$ cat config.mk
export PLATFORM = asap7
export DESIGN_NAME = router_sched_flat
export DESIGN_NICKNAME = d
export VERILOG_FILES = /design/src/rtl/router_sched_pkg.sv /design/src/rtl/router_sched_if.sv /design/src/rtl/router_sched_rr_arb2.sv /design/src/rtl/router_sched.sv /design/src/flat_wrapper.sv
export SDC_FILE = /design/constraint.sdc
export NUM_CORES = 1
export LEC_CHECK = 0
export ABC_AREA = 1
export BUFFER_PORTS_ARGS = -buffer_cell BUFx2_ASAP7_75t_R
export CORE_MARGIN = 2.5
export CORE_UTILIZATION = 43
export CORNER = TC
export DETAILED_ROUTE_END_ITERATION = 16
export MAX_ROUTING_LAYER = M5
export PLACE_DENSITY = 0.74
export SYNTH_ARGS = -nofsm -noshare
export SYNTH_HDL_FRONTEND = slang
export SYNTH_HIERARCHICAL = 1
export SYNTH_MINIMUM_KEEP_SIZE = 0
export SYNTH_SLANG_ARGS = --single-unit
export TNS_END_PERCENT = 30
$ cat constraint.sdc
# times in ps, capacitances in fF
create_clock -name clk -period 350 [get_ports clk]
set_input_delay 52.5 -clock clk [delete_from_list [all_inputs] [get_ports clk]]
set_output_delay 52.5 -clock clk [all_outputs]
set_load 0.5 [all_outputs]
$ cat src/rtl/router_sched_pkg.sv
// router_sched_pkg: shared op codes, FSM states, router select encodings and the
// router/adder control word for router_sched.
// Optional feature macro: ROUTER_SCHED_ABS_EN (op 110 = ABS when defined, reserved otherwise).
package router_sched_pkg;

    localparam int NREQ = 2;
    localparam int OPW  = 3;

    localparam logic [OPW-1:0] OP_ADD    = 3'd0;
    localparam logic [OPW-1:0] OP_SUB    = 3'd1;
    localparam logic [OPW-1:0] OP_NEG    = 3'd2;
    localparam logic [OPW-1:0] OP_MOVA   = 3'd3;
    localparam logic [OPW-1:0] OP_ACC    = 3'd4;
    localparam logic [OPW-1:0] OP_ACCSUB = 3'd5;
    localparam logic [OPW-1:0] OP_ABS    = 3'd6;
    localparam logic [OPW-1:0] OP_RSVD   = 3'd7;

    localparam logic [1:0] SELR_A    = 2'b00;
    localparam logic [1:0] SELR_RQ   = 2'b01;
    localparam logic [1:0] SELR_ZERO = 2'b10;
    localparam logic [1:0] SELR_ONES = 2'b11;
    localparam logic [1:0] SELS_B    = 2'b00;
    localparam logic [1:0] SELS_RD   = 2'b01;
    localparam logic [1:0] SELS_ZERO = 2'b10;
    localparam logic [1:0] SELS_ONES = 2'b11;
    localparam logic [1:0] SELI_ZERO = 2'b00;
    localparam logic [1:0] SELI_ONE  = 2'b01;
    localparam logic [1:0] SELI_ONES = 2'b10;

    typedef enum logic [2:0] {
        ST_IDLE,
        ST_EXEC,
`ifdef ROUTER_SCHED_ABS_EN
        ST_CHK,
        ST_FIX,
`endif
        ST_RSP
    } state_t;

    typedef struct packed {
        logic [1:0] sel_R;
        logic [1:0] sel_S;
        logic       inv_R;
        logic       inv_S;
        logic [1:0] sel_I;
        logic       ld_RQ;
    } cw_t;

    localparam cw_t CW_IDLE = '{SELR_ZERO, SELS_ZERO, 1'b0, 1'b0, SELI_ZERO, 1'b0};
`ifdef ROUTER_SCHED_ABS_EN
    localparam cw_t CW_CHK  = '{SELR_RQ, SELS_ZERO, 1'b0, 1'b0, SELI_ZERO, 1'b0};
    localparam cw_t CW_FIX  = '{SELR_RQ, SELS_ZERO, 1'b1, 1'b0, SELI_ONE, 1'b1};
`endif

    // Control word of the EXEC step; reserved ops fall through to the idle word.
    function automatic cw_t exec_cw(input logic [OPW-1:0] op);
        cw_t c;
        c = CW_IDLE;
        case (op)
            OP_ADD:    c = '{SELR_A,  SELS_B,    1'b0, 1'b0, SELI_ZERO, 1'b1};
            OP_SUB:    c = '{SELR_A,  SELS_B,    1'b0, 1'b1, SELI_ONE,  1'b1};
            OP_NEG:    c = '{SELR_A,  SELS_ZERO, 1'b1, 1'b0, SELI_ONE,  1'b1};
            OP_MOVA:   c = '{SELR_A,  SELS_ZERO, 1'b0, 1'b0, SELI_ZERO, 1'b1};
            OP_ACC:    c = '{SELR_RQ, SELS_B,    1'b0, 1'b0, SELI_ZERO, 1'b1};
            OP_ACCSUB: c = '{SELR_RQ, SELS_B,    1'b0, 1'b1, SELI_ONE,  1'b1};
`ifdef ROUTER_SCHED_ABS_EN
            OP_ABS:    c = '{SELR_A,  SELS_ZERO, 1'b0, 1'b0, SELI_ZERO, 1'b1};
`endif
            default:   c = CW_IDLE;
        endcase
        return c;
    endfunction

    // Every legal op loads RQ in EXEC, so a missing load marks a reserved op.
    function automatic logic is_rsvd(input logic [OPW-1:0] op);
        cw_t c;
        c = exec_cw(op);
        return !c.ld_RQ;
    endfunction

endpackage

$ cat src/rtl/router_sched_if.sv
// router_sched_if: request/response and router control bundle of router_sched.
// slave  : the scheduler (takes requests and msb_R, drives grants, router controls, responses).
// master : the requester/router side (drives requests and msb_R).
interface router_sched_if;
    import router_sched_pkg::*;

    logic [NREQ-1:0] req_valid;
    logic [OPW-1:0]  req_op0;
    logic [OPW-1:0]  req_op1;
    logic [NREQ-1:0] req_ready;
    logic            gnt_id;
    logic            msb_R;
    logic [1:0]      sel_R;
    logic [1:0]      sel_S;
    logic            inv_R;
    logic            inv_S;
    logic [1:0]      sel_I;
    logic            ld_RQ;
    logic            rsp_valid;
    logic            rsp_id;
    logic            rsp_err;
    logic            busy;

    modport slave (
        input  req_valid, req_op0, req_op1, msb_R,
        output req_ready, gnt_id, sel_R, sel_S, inv_R, inv_S, sel_I, ld_RQ,
               rsp_valid, rsp_id, rsp_err, busy
    );

    modport master (
        output req_valid, req_op0, req_op1, msb_R,
        input  req_ready, gnt_id, sel_R, sel_S, inv_R, inv_S, sel_I, ld_RQ,
               rsp_valid, rsp_id, rsp_err, busy
    );

endinterface

$ cat src/rtl/router_sched_rr_arb2.sv
// rr_arb2: two-port round-robin arbiter with a last-grant pointer.
// Ports: clk, rst_n (async active-low), i_req (per-port request), i_upd/i_upd_id
// (record a completed grant and its winner), o_gnt (combinational one-hot pick).
module rr_arb2 (
    input  logic       clk,
    input  logic       rst_n,
    input  logic [1:0] i_req,
    input  logic       i_upd,
    input  logic       i_upd_id,
    output logic [1:0] o_gnt
);

    logic r_last;

    // Reset as if port 1 won last so port 0 is favoured first.
    always_ff @(posedge clk or negedge rst_n) begin
        if (!rst_n) r_last <= 1'b1;
        else if (i_upd) r_last <= i_upd_id;
    end

    assign o_gnt = (&i_req) ? (r_last ? 2'b01 : 2'b10) : i_req;

endmodule

$ cat src/rtl/router_sched.sv
// router_sched: two-port arbiter and step sequencer driving the router_b operand
// router and adder (sel_R/sel_S/inv_R/inv_S/sel_I/ld_RQ), with a response per op.
// Ports: clk, rst_n (async active-low), bus (router_sched_if.slave).
// Macro ROUTER_SCHED_ABS_EN enables the multi-step ABS op (110).
module router_sched
    import router_sched_pkg::*;
(
    input  logic          clk,
    input  logic          rst_n,
    router_sched_if.slave bus
);

    state_t         r_state, w_state_nxt;
    logic [OPW-1:0] r_op, w_op_nxt;
    cw_t            r_cw, w_cw;
    logic [1:0]     r_ready, w_arb;
    logic           r_gnt_id, r_rsp_valid, r_rsp_id, r_rsp_err, r_busy;
    logic           w_hs, w_id;

    // req_ready is registered, so the handshake completes only if the offered
    // port still holds valid in the ready cycle.
    assign w_hs     = |(bus.req_valid & r_ready);
    assign w_id     = r_ready[1];
    assign w_op_nxt = w_hs ? (w_id ? bus.req_op1 : bus.req_op0) : r_op;

    rr_arb2 u_arb (
        .clk      (clk),
        .rst_n    (rst_n),
        .i_req    (bus.req_valid),
        .i_upd    (w_hs),
        .i_upd_id (w_id),
        .o_gnt    (w_arb)
    );

    always_comb begin
        w_state_nxt = r_state;
        case (r_state)
            ST_IDLE: w_state_nxt = w_hs ? ST_EXEC : ST_IDLE;
`ifdef ROUTER_SCHED_ABS_EN
            ST_EXEC: w_state_nxt = (r_op == OP_ABS) ? ST_CHK : ST_RSP;
            ST_CHK:  w_state_nxt = bus.msb_R ? ST_FIX : ST_RSP;
            ST_FIX:  w_state_nxt = ST_RSP;
`else
            ST_EXEC: w_state_nxt = ST_RSP;
`endif
            default: w_state_nxt = ST_IDLE;
        endcase
    end

    // Outputs are registered, so the word is chosen for the state being entered.
    always_comb begin
        w_cw = CW_IDLE;
        case (w_state_nxt)
            ST_EXEC: w_cw = exec_cw(w_op_nxt);
`ifdef ROUTER_SCHED_ABS_EN
            ST_CHK:  w_cw = CW_CHK;
            ST_FIX:  w_cw = CW_FIX;
`endif
            default: w_cw = CW_IDLE;
        endcase
    end

    always_ff @(posedge clk or negedge rst_n) begin
        if (!rst_n) begin
            r_state     <= ST_IDLE;
            r_op        <= OP_ADD;
            r_cw        <= CW_IDLE;
            r_ready     <= 2'b00;
            r_gnt_id    <= 1'b0;
            r_rsp_valid <= 1'b0;
            r_rsp_id    <= 1'b0;
            r_rsp_err   <= 1'b0;
            r_busy      <= 1'b0;
        end else begin
            r_state     <= w_state_nxt;
            r_op        <= w_op_nxt;
            r_cw        <= w_cw;
            r_ready     <= (w_state_nxt == ST_IDLE && r_ready == 2'b00) ? w_arb : 2'b00;
            r_gnt_id    <= w_hs ? w_id : r_gnt_id;
            r_rsp_valid <= w_state_nxt == ST_RSP;
            r_rsp_id    <= (w_state_nxt == ST_RSP) ? r_gnt_id : r_rsp_id;
            r_rsp_err   <= (w_state_nxt == ST_RSP) && is_rsvd(r_op);
            r_busy      <= w_state_nxt != ST_IDLE;
        end
    end

    assign bus.req_ready = r_ready;
    assign bus.gnt_id    = r_gnt_id;
    assign bus.sel_R     = r_cw.sel_R;
    assign bus.sel_S     = r_cw.sel_S;
    assign bus.inv_R     = r_cw.inv_R;
    assign bus.inv_S     = r_cw.inv_S;
    assign bus.sel_I     = r_cw.sel_I;
    assign bus.ld_RQ     = r_cw.ld_RQ;
    assign bus.rsp_valid = r_rsp_valid;
    assign bus.rsp_id    = r_rsp_id;
    assign bus.rsp_err   = r_rsp_err;
    assign bus.busy      = r_busy;

endmodule

$ cat src/flat_wrapper.sv
// flat-port wrapper written by rule: the top's interface ports become plain ports
module router_sched_flat import router_sched_pkg::*;
  (clk, rst_n, bus_req_valid, bus_req_op0, bus_req_op1, bus_msb_R, bus_req_ready, bus_gnt_id, bus_sel_R, bus_sel_S, bus_inv_R, bus_inv_S, bus_sel_I, bus_ld_RQ, bus_rsp_valid, bus_rsp_id, bus_rsp_err, bus_busy);
  router_sched_if bus_i ();
  input  logic clk;
  input  logic rst_n;
  input wire logic [$bits(bus_i.req_valid)-1:0] bus_req_valid;
  input wire logic [$bits(bus_i.req_op0)-1:0] bus_req_op0;
  input wire logic [$bits(bus_i.req_op1)-1:0] bus_req_op1;
  input wire logic [$bits(bus_i.msb_R)-1:0] bus_msb_R;
  output wire logic [$bits(bus_i.req_ready)-1:0] bus_req_ready;
  output wire logic [$bits(bus_i.gnt_id)-1:0] bus_gnt_id;
  output wire logic [$bits(bus_i.sel_R)-1:0] bus_sel_R;
  output wire logic [$bits(bus_i.sel_S)-1:0] bus_sel_S;
  output wire logic [$bits(bus_i.inv_R)-1:0] bus_inv_R;
  output wire logic [$bits(bus_i.inv_S)-1:0] bus_inv_S;
  output wire logic [$bits(bus_i.sel_I)-1:0] bus_sel_I;
  output wire logic [$bits(bus_i.ld_RQ)-1:0] bus_ld_RQ;
  output wire logic [$bits(bus_i.rsp_valid)-1:0] bus_rsp_valid;
  output wire logic [$bits(bus_i.rsp_id)-1:0] bus_rsp_id;
  output wire logic [$bits(bus_i.rsp_err)-1:0] bus_rsp_err;
  output wire logic [$bits(bus_i.busy)-1:0] bus_busy;
  assign bus_i.req_valid = bus_req_valid;
  assign bus_i.req_op0 = bus_req_op0;
  assign bus_i.req_op1 = bus_req_op1;
  assign bus_i.msb_R = bus_msb_R;
  assign bus_req_ready = bus_i.req_ready;
  assign bus_gnt_id = bus_i.gnt_id;
  assign bus_sel_R = bus_i.sel_R;
  assign bus_sel_S = bus_i.sel_S;
  assign bus_inv_R = bus_i.inv_R;
  assign bus_inv_S = bus_i.inv_S;
  assign bus_sel_I = bus_i.sel_I;
  assign bus_ld_RQ = bus_i.ld_RQ;
  assign bus_rsp_valid = bus_i.rsp_valid;
  assign bus_rsp_id = bus_i.rsp_id;
  assign bus_rsp_err = bus_i.rsp_err;
  assign bus_busy = bus_i.busy;
  router_sched u_core (.clk(clk), .rst_n(rst_n), .bus(bus_i));
endmodule
$ cat asap7_excerpts/config.mk
# Some lines of asap7/config.mk
# The design's config.mk overrides what is set with ?=.
export DONT_USE_CELLS          = *x1p*_ASAP7* *xp*_ASAP7*
export DONT_USE_CELLS          += SDF* ICG*
export MIN_ROUTING_LAYER       ?= M2
export MIN_CLK_ROUTING_LAYER   ?= M4
export MAX_ROUTING_LAYER       ?= M7
$ cat asap7_excerpts/tech.lef
# Some lines of asap7/lef/asap7_tech_1x_201209.lef
LAYER M2
  TYPE ROUTING ;
  DIRECTION HORIZONTAL ;
  WIDTH 0.018 ;
  PITCH 0.045 0.036 ;
END M2
LAYER M3
  TYPE ROUTING ;
  DIRECTION VERTICAL ;
  PITCH 0.036 ;
  WIDTH 0.018 ;
END M3
LAYER M4
  TYPE ROUTING ;
  DIRECTION HORIZONTAL ;
  PITCH 0.048 ;
  WIDTH 0.024 ;
END M4
LAYER M5
  TYPE ROUTING ;
  DIRECTION VERTICAL ;
  PITCH 0.048 ;
  WIDTH 0.024 ;
END M5
LAYER M6
  TYPE ROUTING ;
  DIRECTION HORIZONTAL ;
  PITCH 0.064 ;
  WIDTH 0.032 ;
END M6
LAYER M7
  TYPE ROUTING ;
  DIRECTION VERTICAL ;
  PITCH 0.064 ;
  WIDTH 0.032 ;
  TYPE ROUTING ;
  DIRECTION VERTICAL ;
END M7
# Some lines of asap7/lef/asap7sc7p5t_28_R_1x_220121a.lef
SITE asap7sc7p5t
  CLASS CORE ;
  SIZE 0.054 BY 0.270 ;
END asap7sc7p5t
$ cat asap7_excerpts/setRC.tcl
# Some lines of asap7/setRC.tcl
# kohm/um and fF/um, for estimates until the routed wires are extracted.
set_layer_rc -layer M2 -resistance 4.62311E-02 -capacitance 1.84542E-01
set_layer_rc -layer M3 -resistance 3.63251E-02 -capacitance 1.53955E-01
set_layer_rc -layer M4 -resistance 2.03083E-02 -capacitance 1.89434E-01
set_layer_rc -layer M5 -resistance 1.93005E-02 -capacitance 1.71593E-01
set_layer_rc -layer M6 -resistance 1.18619E-02 -capacitance 1.76146E-01
set_layer_rc -layer M7 -resistance 1.25311E-02 -capacitance 1.47030E-01
set_wire_rc -signal -resistance 3.23151E-02 -capacitance 1.73323E-01
set_wire_rc -clock -resistance 5.13971E-02 -capacitance 1.44549E-01
$ cat asap7_excerpts/cells.lib
/* An excerpt, not the whole library; the values are those that the flow read. It holds, for a
   selection of cell families, the type with the most instances after synthesis of the first run. It
   also covers part of the worst setup path after layout of the first run. Delay tables are given
   for some arcs of that path. All files have the units and conditions of the first. Other cells,
   attributes and tables are omitted. */
/* asap7/lib/NLDM/asap7sc7p5t_INVBUF_RVT_TT_nldm_220122.lib.gz */
library (asap7sc7p5t_INVBUF_RVT_TT_nldm_211120) {
  delay_model : table_lookup;
  capacitive_load_unit (1,ff);
  leakage_power_unit : "1pW";
  time_unit : "1ps";
  voltage_unit : "1V";
  nom_temperature : 25;
  nom_voltage : 0.7;
  operating_conditions (PVT_0P7V_25C) {
    process : 1;
    temperature : 25;
    voltage : 0.7;
  }
  lu_table_template (delay_template_7x7_x1) {
    variable_1 : input_net_transition;
    variable_2 : total_output_net_capacitance;
  }
  cell (INVx1_ASAP7_75t_R) {
    area : 0.04374;
    leakage_power () {
      value : 51.1588;
    }
    pin (Y) {
      direction : output;
      function : "!A";
    }
    pin (A) {
      direction : input;
      capacitance : 0.619928;
    }
  }
  cell (INVx6_ASAP7_75t_R) {
    area : 0.11664;
    pin (Y) {
      direction : output;
      function : "!A";
      timing () {
        related_pin : "A";
        timing_sense : negative_unate;
        timing_type : combinational;
        cell_rise (delay_template_7x7_x1) {
          index_1 ("5, 10, 20, 40, 80, 160, 320");
          index_2 ("5.76, 11.52, 23.04, 46.08, 92.16, 184.32, 368.64");
          values ( \
            "7.6711, 11.603, 19.3483, 34.7447, 65.5545, 127.194, 250.421", \
            "9.53525, 13.4342, 21.1629, 36.5832, 67.4061, 128.939, 252.184", \
            "12.6904, 17.1762, 24.9473, 40.4207, 71.2218, 132.832, 255.929", \
            "17.0422, 23.2415, 32.4555, 47.887, 78.5252, 139.948, 262.974", \
            "22.972, 31.4833, 44.2382, 62.9308, 93.7836, 155.129, 277.647", \
            "30.9407, 42.7202, 60.4771, 86.5164, 124.221, 185.92, 308.812", \
            "42.0196, 58.287, 82.8681, 118.309, 170.799, 245.667, 369.891" \
          );
        }
      }
    }
    pin (A) {
      direction : input;
      capacitance : 3.48244;
    }
  }
}
/* asap7/lib/NLDM/asap7sc7p5t_OA_RVT_TT_nldm_211120.lib.gz */
library (asap7sc7p5t_OA_RVT_TT_nldm_211120) {
  cell (OAI21x1_ASAP7_75t_R) {
    area : 0.11664;
    leakage_power () {
      value : 140.085;
    }
    pin (Y) {
      direction : output;
      function : "(!A1 * !A2) + (!B)";
    }
    pin (A1) {
      direction : input;
      capacitance : 1.1124;
    }
    pin (A2) {
      direction : input;
      capacitance : 0.952497;
    }
    pin (B) {
      direction : input;
      capacitance : 1.25069;
    }
  }
}
/* asap7/lib/NLDM/asap7sc7p5t_SEQ_RVT_TT_nldm_220123.lib */
library (asap7sc7p5t_SEQ_RVT_TT_nldm_220123) {
  cell (DFFASRHQNx1_ASAP7_75t_R) {
    area : 0.37908;
    leakage_power () {
      value : 288.555;
    }
    pin (QN) {
      direction : output;
      function : "IQN";
    }
    pin (CLK) {
      direction : input;
      capacitance : 0.462899;
    }
    pin (D) {
      direction : input;
      capacitance : 0.561679;
    }
    pin (RESETN) {
      direction : input;
      capacitance : 0.73979;
    }
    pin (SETN) {
      direction : input;
      capacitance : 1.07945;
    }
    ff (IQN,IQNN) {
      clear : "!SETN";
      clocked_on : "CLK";
      next_state : "!D";
      preset : "!RESETN";
    }
  }
}
/* asap7/lib/NLDM/asap7sc7p5t_SIMPLE_RVT_TT_nldm_211120.lib.gz */
library (asap7sc7p5t_SIMPLE_RVT_TT_nldm_211120) {
  lu_table_template (delay_template_7x7_x1) {
    variable_1 : input_net_transition;
    variable_2 : total_output_net_capacitance;
  }
  cell (NAND2x1_ASAP7_75t_R) {
    area : 0.08748;
    leakage_power () {
      value : 91.2355;
    }
    pin (Y) {
      direction : output;
      function : "(!A) + (!B)";
    }
    pin (A) {
      direction : input;
      capacitance : 0.990183;
    }
    pin (B) {
      direction : input;
      capacitance : 0.990331;
    }
  }
  cell (NOR2x1_ASAP7_75t_R) {
    area : 0.08748;
    leakage_power () {
      value : 82.0628;
    }
    pin (Y) {
      direction : output;
      function : "(!A * !B)";
      timing () {
        related_pin : "B";
        timing_sense : negative_unate;
        timing_type : combinational;
        cell_rise (delay_template_7x7_x1) {
          index_1 ("5, 10, 20, 40, 80, 160, 320");
          index_2 ("0.72, 1.44, 2.88, 5.76, 11.52, 23.04, 46.08");
          values ( \
            "8.21993, 11.1629, 16.8677, 28.0452, 50.4656, 95.2178, 184.709", \
            "9.71345, 12.7294, 18.3724, 29.6078, 52.0548, 96.8005, 186.4", \
            "12.2779, 15.8252, 21.623, 32.8967, 55.2697, 99.886, 189.438", \
            "15.6756, 20.4139, 27.8606, 39.4473, 61.8779, 106.531, 195.971", \
            "19.9003, 26.358, 36.3008, 51.8688, 75.5422, 120.47, 208.914", \
            "25.2662, 33.8815, 47.4124, 68.0857, 99.8104, 147.629, 237.408", \
            "31.9081, 43.0836, 61.2083, 89.1961, 132.093, 195.567, 292.277" \
          );
        }
      }
    }
    pin (A) {
      direction : input;
      capacitance : 1.00136;
    }
    pin (B) {
      direction : input;
      capacitance : 1.01718;
    }
  }
}
# ---- Cells and area after synthesis of the first run, for the excerpt's cell types
# lib_cell count area_um2
set synth_cell_usage {}
lappend synth_cell_usage {INVx1 25 1.094}
lappend synth_cell_usage {DFFASRHQNx1 19 7.203}
lappend synth_cell_usage {NOR2x1 11 0.962}
lappend synth_cell_usage {OAI21x1 8 0.933}
lappend synth_cell_usage {NAND2x1 8 0.700}
lappend synth_cell_usage {INVx6 1 0.117}
lappend synth_cell_usage {{types not in the excerpt (13)} 30 2.931}
lappend synth_cell_usage {{all cells} 102 13.938}

# ---- Worst setup path after layout of the first run, arc by arc
# Loads are pin plus wire capacitance. Wire resistance can move a delay away from a plain table lookup.
dict set report layout_launch {
  kind {reg2reg}
  launch_clk_at_ps 44.5
}
# lib_cell pins edges input_wire_delay_ps input_transition_ps load_fF cell_delay_ps out_arrival_ps
set layout_path_arcs {}
lappend layout_path_arcs {DFFASRHQNx1 {CLK -> QN} {rise -> fall} 0.0 31.0 10.23 105.1 149.6}
lappend layout_path_arcs {INVx6 {A -> Y} {fall -> rise} 0.3 90.1 4.45 21.9 171.7}
lappend layout_path_arcs {NAND2x2 {B -> Y} {rise -> fall} 0.2 25.4 5.30 18.4 190.4}
lappend layout_path_arcs {NAND2x2 {B -> Y} {fall -> rise} 0.3 23.7 11.98 36.1 226.8}
lappend layout_path_arcs {INVx3 {A -> Y} {rise -> fall} 1.1 63.7 2.21 15.1 243.0}
lappend layout_path_arcs {NOR2x1 {B -> Y} {fall -> rise} 0.2 17.8 2.14 17.9 261.0}
lappend layout_path_arcs {OAI21x1 {A2 -> Y} {rise -> fall} 0.2 24.7 3.37 20.1 281.4}
lappend layout_path_arcs {AND2x4 {A -> Y} {fall -> fall} 0.2 28.2 2.38 26.9 308.5}
lappend layout_path_arcs {INVx3 {A -> Y} {fall -> rise} 0.1 9.2 0.62 5.9 314.4}
dict set report layout_capture {
  t_arrival_ps 314.5
  required_ps 379.6
  path_slack_ps 65.1
}

==> results of run 1 <==
[layer usage]
metal	wire length, um	vias to the layer above	global-route usage [%]
M6	0	0	-
M4	29	15	1.50
M3	108	41	5.26
M5	18	0	1.70
M2	74	458	4.46
M7	0	-	-
M1	-	349	-
[logic make-up (layout without fill, tap and decap cells)]
kind of cell	after synthesis	in the layout	share of synthesized area (%)
AOI/OAI and AO/OA	13	13	10.5
and+or+nand+nor	33	33	23.0
DFF	19	19	51.7
buffers and inverters	34	58	13.9
other	3	21	0.941
[cells in the mapped netlist, types with 2 or more instances]
cell / instances / area [um^2]
AND2x2: 6 / 0.525
AND3x1: 3 / 0.262
AO21x1: 2 / 0.175
AOI21x1: 3 / 0.350
BUFx2: 2 / 0.146
DFFASRHQNx1: 19 / 7.20
INVx1: 25 / 1.09
INVx2: 3 / 0.175
INVx3: 2 / 0.146
NAND2x1: 8 / 0.700
NAND2x2: 2 / 0.292
NAND3x1: 2 / 0.321
NOR2x1: 11 / 0.962
OAI21x1: 8 / 0.933
TIEHIx1: 2 / 0.0875
[worst max-delay path: cells and delay by family, from the launching register on]
kind,cells,cell delay [ps]
and+or+nand+nor,4,99
buffers and inverters,3,43
DFF,1,105
AOI/OAI and AO/OA,1,20
[cell usage in the layout (no fill, tap or decap), drive strengths merged]
master / count
TIEHI: 19
TIELO: 2
OAI21: 8
NAND2: 10
DFFASRHQN: 19
NOR2: 11
BUF: 27
AND3: 3
AO21: 2
NAND3: 2
INV: 31
AND2: 7
AOI21: 3
[how the worst max path moves through the flow]
stage	from	endpoint	slack [ps]	cells after the start
after detailed placement	u_core/bus.req_ready[1]	u_core/bus.ld_RQ	69	8
after global routing	u_core/bus.req_ready[1]	u_core/bus.ld_RQ	52	8
after CTS	u_core/bus.req_ready[1]	u_core/bus.ld_RQ	63	8
after global placement	u_core/bus.req_ready[1]	u_core/bus.ld_RQ	72	8
after floorplan	u_core/bus.req_ready[1]	u_core/bus.ld_RQ	105	9
final	u_core/bus.req_ready[1]	u_core/bus.ld_RQ	65	8
[cell type report]
cell class	count	area [um^2]	share of cell area, %
sequential	19	7.20	41.3
multi-input combinational	46	4.67	26.7
timing repair buffer	23	1.68	9.61
inverter	31	1.53	8.77
tap	40	1.17	6.68
tie	21	0.919	5.26
clock buffer	4	0.292	1.67
[registers in the layout, summed over array words and instances, names as in the netlist, 2 cells and up]
name and cells:
u_core/r_op 3, u_core/bus.sel_R 2, u_core/r_state 2, u_core/bus.req_ready 2
[report_power, final]
part,internal (mW),switching (mW),total (mW)
Combinational,0.0498,0.0647,0.115
Clock,0.0117,0.0187,0.0303
Sequential,0.0835,0.0159,0.0994
[metrics by stage]
step           instances  util [%]  hold slack (ps)  power [mW]
4_1_cts              184      57.5             12.8       0.247
3_5_place_dp         180      56.6             64.3       0.218
5_1_grt              184      57.5             10.8       0.257
2_1_floorplan        120         -             25.8       0.197
6_report             184      57.5             12.7       0.244
3_3_place_gp         180      56.6             61.5       0.216
==> metrics.csv, run 1 <==
metric,value,unit
avgViaCountPerCell,4.69,
grt_max_degree,20,
core_area,30.3,um^2
max-slew-margin-rel,66.9,%
grt_use_total,3.42,%
cts_tree,built,
path_cells,"INVx6, NAND2x2, NAND2x2, INVx3, NOR2x1, OAI21x1, AND2x4, INVx3",
ctsLongestPathBuffers,2,
dieArea,114,um^2
vias,863,
cts_max_level,1,
io_buffers,23,
slowest_stage,DFFASRHQNx1,
yosysWarnings,34,
rr_worst_depth,8,
fin_crit_sh,81.4,%
cp.required,380,ps
ant_nets,0,
setup_viol,0,
crit-reg2reg-capture,u_core/bus.ld_RQ,
clockRootBuffer,BUFx2,
crit_fanout,11,
final-hold-violation-count,0,
reg2reg_setup_slack,65,ps
status,"complete, no violations",
clkLatencyLatePin,45,ps
numCtsBuffers,3,
die_x,10.7,um
wl,231,um
start_kind,register,
reg2reg_from,u_core/bus.req_ready[1],
finalCriticalPeriod,285,ps
drt_iter0_markers,0,
n_fill_cell,178,
clock_sinks,19,
cts_setup_buffers,0,
firstDrtPassIters,1,
ys_seq_elements,19,
routedWlPerCell,1.26,um
synthCells,102,
cts_resized,0,
ys_seq_area_share,51.7,%
clkTransAtPathRegs,31,ps
max_freq,3510,MHz
avgSynthCellArea,0.137,um^2
hold_buffers,0,
drv_slew,0,
leakage,10.9,nW
power.density,14000,mW/mm^2
skew,3.39,ps
max_stage_delay,105,ps
critPathArrivalTime,314,ps
grt_pass1_wl,387,um
ys.flop_type,DFFASRHQNx1,
syn_area,13.9,um^2
vdd_drop_max,0.00734,V
place_area,17.2,um^2
tightest_slew,106,ps
worstHoldPathType,in2async,
pre_cts_ws,68.7,ps
overflow,0,
syn_to_final_growth,25.2,%
tns,0,ps
io_pins,27,
die_y,10.7,um
setup_slack,65.1,ps
antenna_cells,0,
row_count,20,
final_area,17.5,um^2
final_nets,156,
ys_types,19,
dp_hpwl,203,um
gp_congestion,0.486,
grt_pass1_vias,856,
initial_core_util,46.0,%
rsz0062_at_grt,no,
path_class,reg2reg,
async_reset_ff_share,100,%
drc,0,
cap_violations,0,
drive_gt1_share,29.2,%
worstSetupEndpointType,register,
Power figures use the tool's default switching activity.
==> run 2: changes to the inputs <==
--- a/config.mk
+++ b/config.mk
@@ -12,7 +12,7 @@
 export CORNER = TC
 export DETAILED_ROUTE_END_ITERATION = 16
 export MAX_ROUTING_LAYER = M5
-export PLACE_DENSITY = 0.74
+export PLACE_DENSITY = 0.76
 export SYNTH_ARGS = -nofsm -noshare
 export SYNTH_HDL_FRONTEND = slang
 export SYNTH_HIERARCHICAL = 1
==> constraint.sdc (replaced) <==
# times in ps, capacitances in fF
create_clock -name clk -period 250 [get_ports clk]
set_input_delay 37.5 -clock clk [delete_from_list [all_inputs] [get_ports clk]]
set_output_delay 37.5 -clock clk [all_outputs]
set_load 0.5 [all_outputs]
==> run 2 against run 1 <==
Utilization up 2.6 points. Highest routed layer unchanged. First-iteration DRC count grew 4. Critical path type unchanged. Maximum frequency rose by 17%. Clock skew is 0.18 ps higher. Critical endpoint unchanged. Via count grew 0.70%.
==> metrics.csv, run 2 (synthesized netlist as in run 1, its figures left out) <==
metric,value,unit
status,"complete, no violations",
pre_cts_ws,3.23,ps
grt_pass1_vias,849,
drive_gt1_share,33.6,%
io_buffers,23,
clkLatencyLatePin,45,ps
cp.required,280,ps
vias,869,
grt_max_degree,20,
tightest_slew,87.2,ps
die_y,10.7,um
drc,0,
reg2reg_from,u_core/bus.req_ready[1],
grt_pass1_wl,387,um
critPathArrivalTime,273,ps
largest-register,u_core/r_op,
drt_iter0_markers,4,
clock_sinks,19,
firstDrtPassIters,2,
crit-reg2reg-capture,u_core/bus.ld_RQ,
reg2reg_setup_slack,7,ps
worstSetupEndpointType,register,
syn_to_final_growth,31.0,%
leakage,12.2,nW
routedWlPerCell,1.22,um
path_cells,"BUFx3, INVx6, NAND2x2, NAND2x2, INVx3, NOR2x2, OAI21x1, AND2x4, INVx3",
initial_core_util,46.0,%
die_x,10.7,um
worstHoldPathType,in2async,
skew,3.57,ps
clockRootBuffer,BUFx2,
path_class,reg2reg,
ant_nets,0,
final_cell_mix,"BUFx2 (28), INVx1 (25), DFFASRHQNx1 (19), TIEHIx1 (19), NOR2x1 (10)",
final_nets,164,
cts_max_level,1,
final_area,18.3,um^2
setup_slack,6.88,ps
grt_use_total,3.44,%
drv_slew,0,
cap_violations,0,
dp_hpwl,201,um
ctsLongestPathBuffers,2,
gp_congestion,0.496,
rr_worst_depth,9,
max_freq,4110,MHz
avgViaCountPerCell,4.53,
max_stage_delay,67,ps
rsz0062_at_grt,no,
layout_commonest_cell,BUFx2,
place_area,17.5,um^2
startpoint,u_core/bus.req_ready[1],
setup_viol,0,
antenna_cells,0,
io_pins,27,
power.density,19900,mW/mm^2
core_area,30.3,um^2
finalCriticalPeriod,243,ps
largest_register_ffs,3,
overflow,0,
row_count,20,
finish.utilization,60.2,%
numCtsBuffers,3,
slowest_stage,DFFASRHQNx1,
vdd_drop_max,0.0106,V
crit_fanout,7,
fin_crit_sh,97.2,%
tns,0,ps
clkTransAtPathRegs,31,ps
dieArea,114,um^2
final-hold-violation-count,0,
wl,234,um
start_kind,register,
cts_tree,built,
max-slew-margin-rel,72.8,%
n_fill_cell,176,
==> run 2: changes by cell type in the layout (fill, tap and decap cells not counted) <==
cell / previous run / this run
BUFx3: 0 / 6
BUFx2: 27 / 28
BUFx6f: 0 / 1
NOR2x1: 11 / 10
NOR2x2: 0 / 1
==> run 2: critical path: cells and delay by family, from the launching register on <==
family                 cells  cell delay (ps)
AND/OR/NAND/NOR            4               81
AO/OA/AOI/OAI              1               18
buffers and inverters      4               60
flip-flops                 1               67
==> run 2: final cells by class <==
cell class                      instances  area (um^2)  area share, %
Inverter                               31         1.53           8.39
Tie cell                               21        0.919           5.03
Sequential cell                        19         7.20           39.5
Multi-Input combinational cell         46         4.72           25.9
Timing Repair Buffer                   31         2.42           13.3
Clock buffer                            4        0.292           1.60
Tap cell                               40         1.17           6.39
==> run 2: how the worst max path moves through the flow <==
stage | end | slack, ps | cells past startpoint
2_1_floorplan | u_core/bus.ld_RQ | 5 | 9
3_3_place_gp | u_core/bus.ld_RQ | 5 | 8
3_5_place_dp | u_core/bus.ld_RQ | 3 | 8
4_1_cts | u_core/bus.ld_RQ | 8 | 9
5_1_grt | u_core/bus.ld_RQ | 0.03 | 9
6_report | u_core/bus.ld_RQ | 7 | 9
==> run 2: timing repair <==
| action | 4_1_cts | 5_1_grt |
|---|---|---|
| hold endpoints to repair | 16 | 0 |
| cloned | 0 | 0 |
| setup endpoints to repair | 1 | 2 |
| resized for setup | 1 | 0 |
| hold buffers | 1 | 0 |
| setup buffers | 4 | 0 |
| pin swaps | 3 | 2 |
==> run 2: stage by stage <==
step                      total power, mW  hold slack (ps)  std cells
after detailed placement            0.313             52.3        183
after global placement              0.310             51.8        183
after floorplan                     0.275             10.8        120
after global routing                0.380             12.5        192
after CTS                           0.366             12.3        192
final                               0.362             11.8        192
==> run 2: per-layer routing <==
| layer | up-vias | global-route usage (%) | wire, um |
|---|---|---|---|
| M7 | - | - | 0 |
| M6 | 0 | - | 0 |
| M5 | 0 | 1.73 | 20 |
| M4 | 15 | 1.53 | 25 |
| M3 | 39 | 5.08 | 109 |
| M2 | 450 | 4.68 | 79 |
| M1 | 365 | - | - |
==> run 2: report_power, final <==
group | internal [mW] | leakage (nW) | total (mW) | switching, mW
Sequential | 0.117 | 3.04 | 0.133 | 0.0162
Clock | 0.0164 | 0.273 | 0.0425 | 0.0262
Combinational | 0.0852 | 8.88 | 0.187 | 0.102
==> run 3: changes to the inputs <==
--- a/config.mk
+++ b/config.mk
@@ -8,11 +8,13 @@
 export ABC_AREA = 1
 export BUFFER_PORTS_ARGS = -buffer_cell BUFx2_ASAP7_75t_R
 export CORE_MARGIN = 2.5
-export CORE_UTILIZATION = 43
+export CORE_UTILIZATION = 47
 export CORNER = TC
+export CTS_BUF_LIST = BUFx4_ASAP7_75t_R BUFx8_ASAP7_75t_R BUFx16f_ASAP7_75t_R
 export DETAILED_ROUTE_END_ITERATION = 16
+export GPL_ROUTABILITY_DRIVEN = 0
 export MAX_ROUTING_LAYER = M5
-export PLACE_DENSITY = 0.76
+export PLACE_DENSITY = 0.81
 export SYNTH_ARGS = -nofsm -noshare
 export SYNTH_HDL_FRONTEND = slang
 export SYNTH_HIERARCHICAL = 1
==> run 3 against run 2 <==
Wire length rose by 3.4%. Die area decreased by 4.6%. Combinational power is essentially flat. Clock skew shrank 1.3 ps. Critical endpoint unchanged. Register-to-register slack about the same. Critical path depth down 1. Sequential power is essentially flat. Clock-buffer cell count shrank 1. Non-clock buffer count did not move. Largest power group unchanged. Setup slack got worse by 0.49 ps.
==> metrics.csv, run 3 (synthesized netlist as in run 1, its figures left out) <==
metric,value,unit
status,"complete, no violations",
cp.required,286,ps
tightest_slew,87.4,ps
finalCriticalPeriod,244,ps
reg2reg_from,u_core/bus.req_ready[1],
routedWlPerCell,1.27,um
die_x,10.4,um
path_class,reg2reg,
largest_register_ffs,3,
ctsLongestPathBuffers,2,
io_buffers,23,
io_pins,27,
syn_to_final_growth,31.5,%
cap_violations,0,
cts_max_level,1,
grt_pass1_wl,390,um
setup_slack,6.39,ps
drv_slew,0,
max_freq,4100,MHz
core_area,27.7,um^2
grt_use_total,3.58,%
vias,850,
row_count,19,
grt_max_degree,20,
power.density,20300,mW/mm^2
place_area,17.4,um^2
skew,2.28,ps
clkLatencyLatePin,51,ps
numCtsBuffers,3,
crit-reg2reg-capture,u_core/bus.ld_RQ,
wl_m4,22,um
dp_hpwl,213,um
antenna_cells,0,
n_fill_cell,159,
worstHoldPathType,in2async,
pre_cts_ws,4.52,ps
clock_sinks,19,
setup_viol,0,
dieArea,109,um^2
avgViaCountPerCell,4.47,
rr_worst_depth,8,
fin_crit_sh,97.4,%
firstDrtPassIters,2,
multi_input_area,4.78,um^2
drt_iter0_markers,9,
leakage,12.4,nW
startpoint,u_core/bus.req_ready[1],
grt_pass1_vias,875,
overflow,0,
cts_tree,built,
tns,0,ps
die_y,10.4,um
largest-register,u_core/r_op,
layout_commonest_cell,INVx1,
clkTransAtPathRegs,21,ps
placedCellCount,181,
reg2reg_setup_slack,6,ps
max-slew-margin-rel,72.7,%
final_nets,164,
initial_core_util,50.3,%
wl,242,um
ant_nets,0,
seq_area,7.20,um^2
start_kind,register,
critPathArrivalTime,280,ps
clockRootBuffer,BUFx4,
final_cell_mix,"INVx1 (25), BUFx2 (24), DFFASRHQNx1 (19), TIEHIx1 (19), NOR2x1 (9)",
worstSetupEndpointType,register,
total_power,0.372,mW
drc,0,
vdd_drop_max,0.0103,V
rsz0062_at_grt,no,
final-hold-violation-count,0,
crit_fanout,6,
drive_gt1_share,34.2,%
m2_length,79,um
final_cells,190,
wl_m3,129,um
final_area,18.3,um^2
## run 3: area by class of cell
class                      count  area share (%)
clock buffer                   3            1.67
tap                           38            6.05
sequential                    19            39.3
inverter                      31            8.35
multi-input combinational     46            26.1
tie                           21            5.01
clock inverter                 1           0.318
timing repair buffer          31            13.2
## run 3: worst max path at each step
stage,end,slack (ps),cells past startpoint
global route,u_core/bus.ld_RQ,0.9,8
global placement,u_core/bus.ld_RQ,5,8
CTS,u_core/bus.ld_RQ,0.9,8
floorplan,u_core/bus.ld_RQ,5,9
detailed placement,u_core/bus.ld_RQ,5,8
finish,u_core/bus.ld_RQ,6,8
## run 3: worst max-delay path, stage by stage, from the launching register on
cell,delay [ps]
DFFASRHQNx1,84
BUFx6f,33
AND2x2,24
NOR2x2,13
NAND2x1,12
AOI21x1,21
INVx2,12
AND2x4,21
INVx3,6
## run 3: power by group
| group | switching, mW | internal, mW | total (mW) | leakage [nW] |
|---|---|---|---|---|
| sequential | 0.0191 | 0.117 | 0.136 | 3.04 |
| combinational | 0.0998 | 0.0854 | 0.185 | 8.94 |
| clock | 0.0277 | 0.0228 | 0.0506 | 0.409 |
| total | 0.147 | 0.225 | 0.372 | 12.4 |
## run 3: layer usage
layer | global-route usage, % | part of all wire [%]
M5 | 1.51 | 4.5
M6 | - | 0
M3 | 5.93 | 53
M7 | - | 0
M4 | 1.31 | 9.1
M2 | 4.64 | 33
## run 3: through the flow
stage	util (%)	hold slack, ps
after global routing	66.2	12.0
after CTS	64.5	9.67
after floorplan	-	10.8
after detailed placement	62.9	52.5
final	66.2	9.35
after global placement	62.9	51.8
## run 3: what timing repair did
item / CTS / global route
setup buffers: 0 / 4
hold buffers: 1 / 0
endpoints found under the setup margin: 0 / 2
gates resized for setup: 0 / 2
endpoints found under the hold margin: 16 / 0
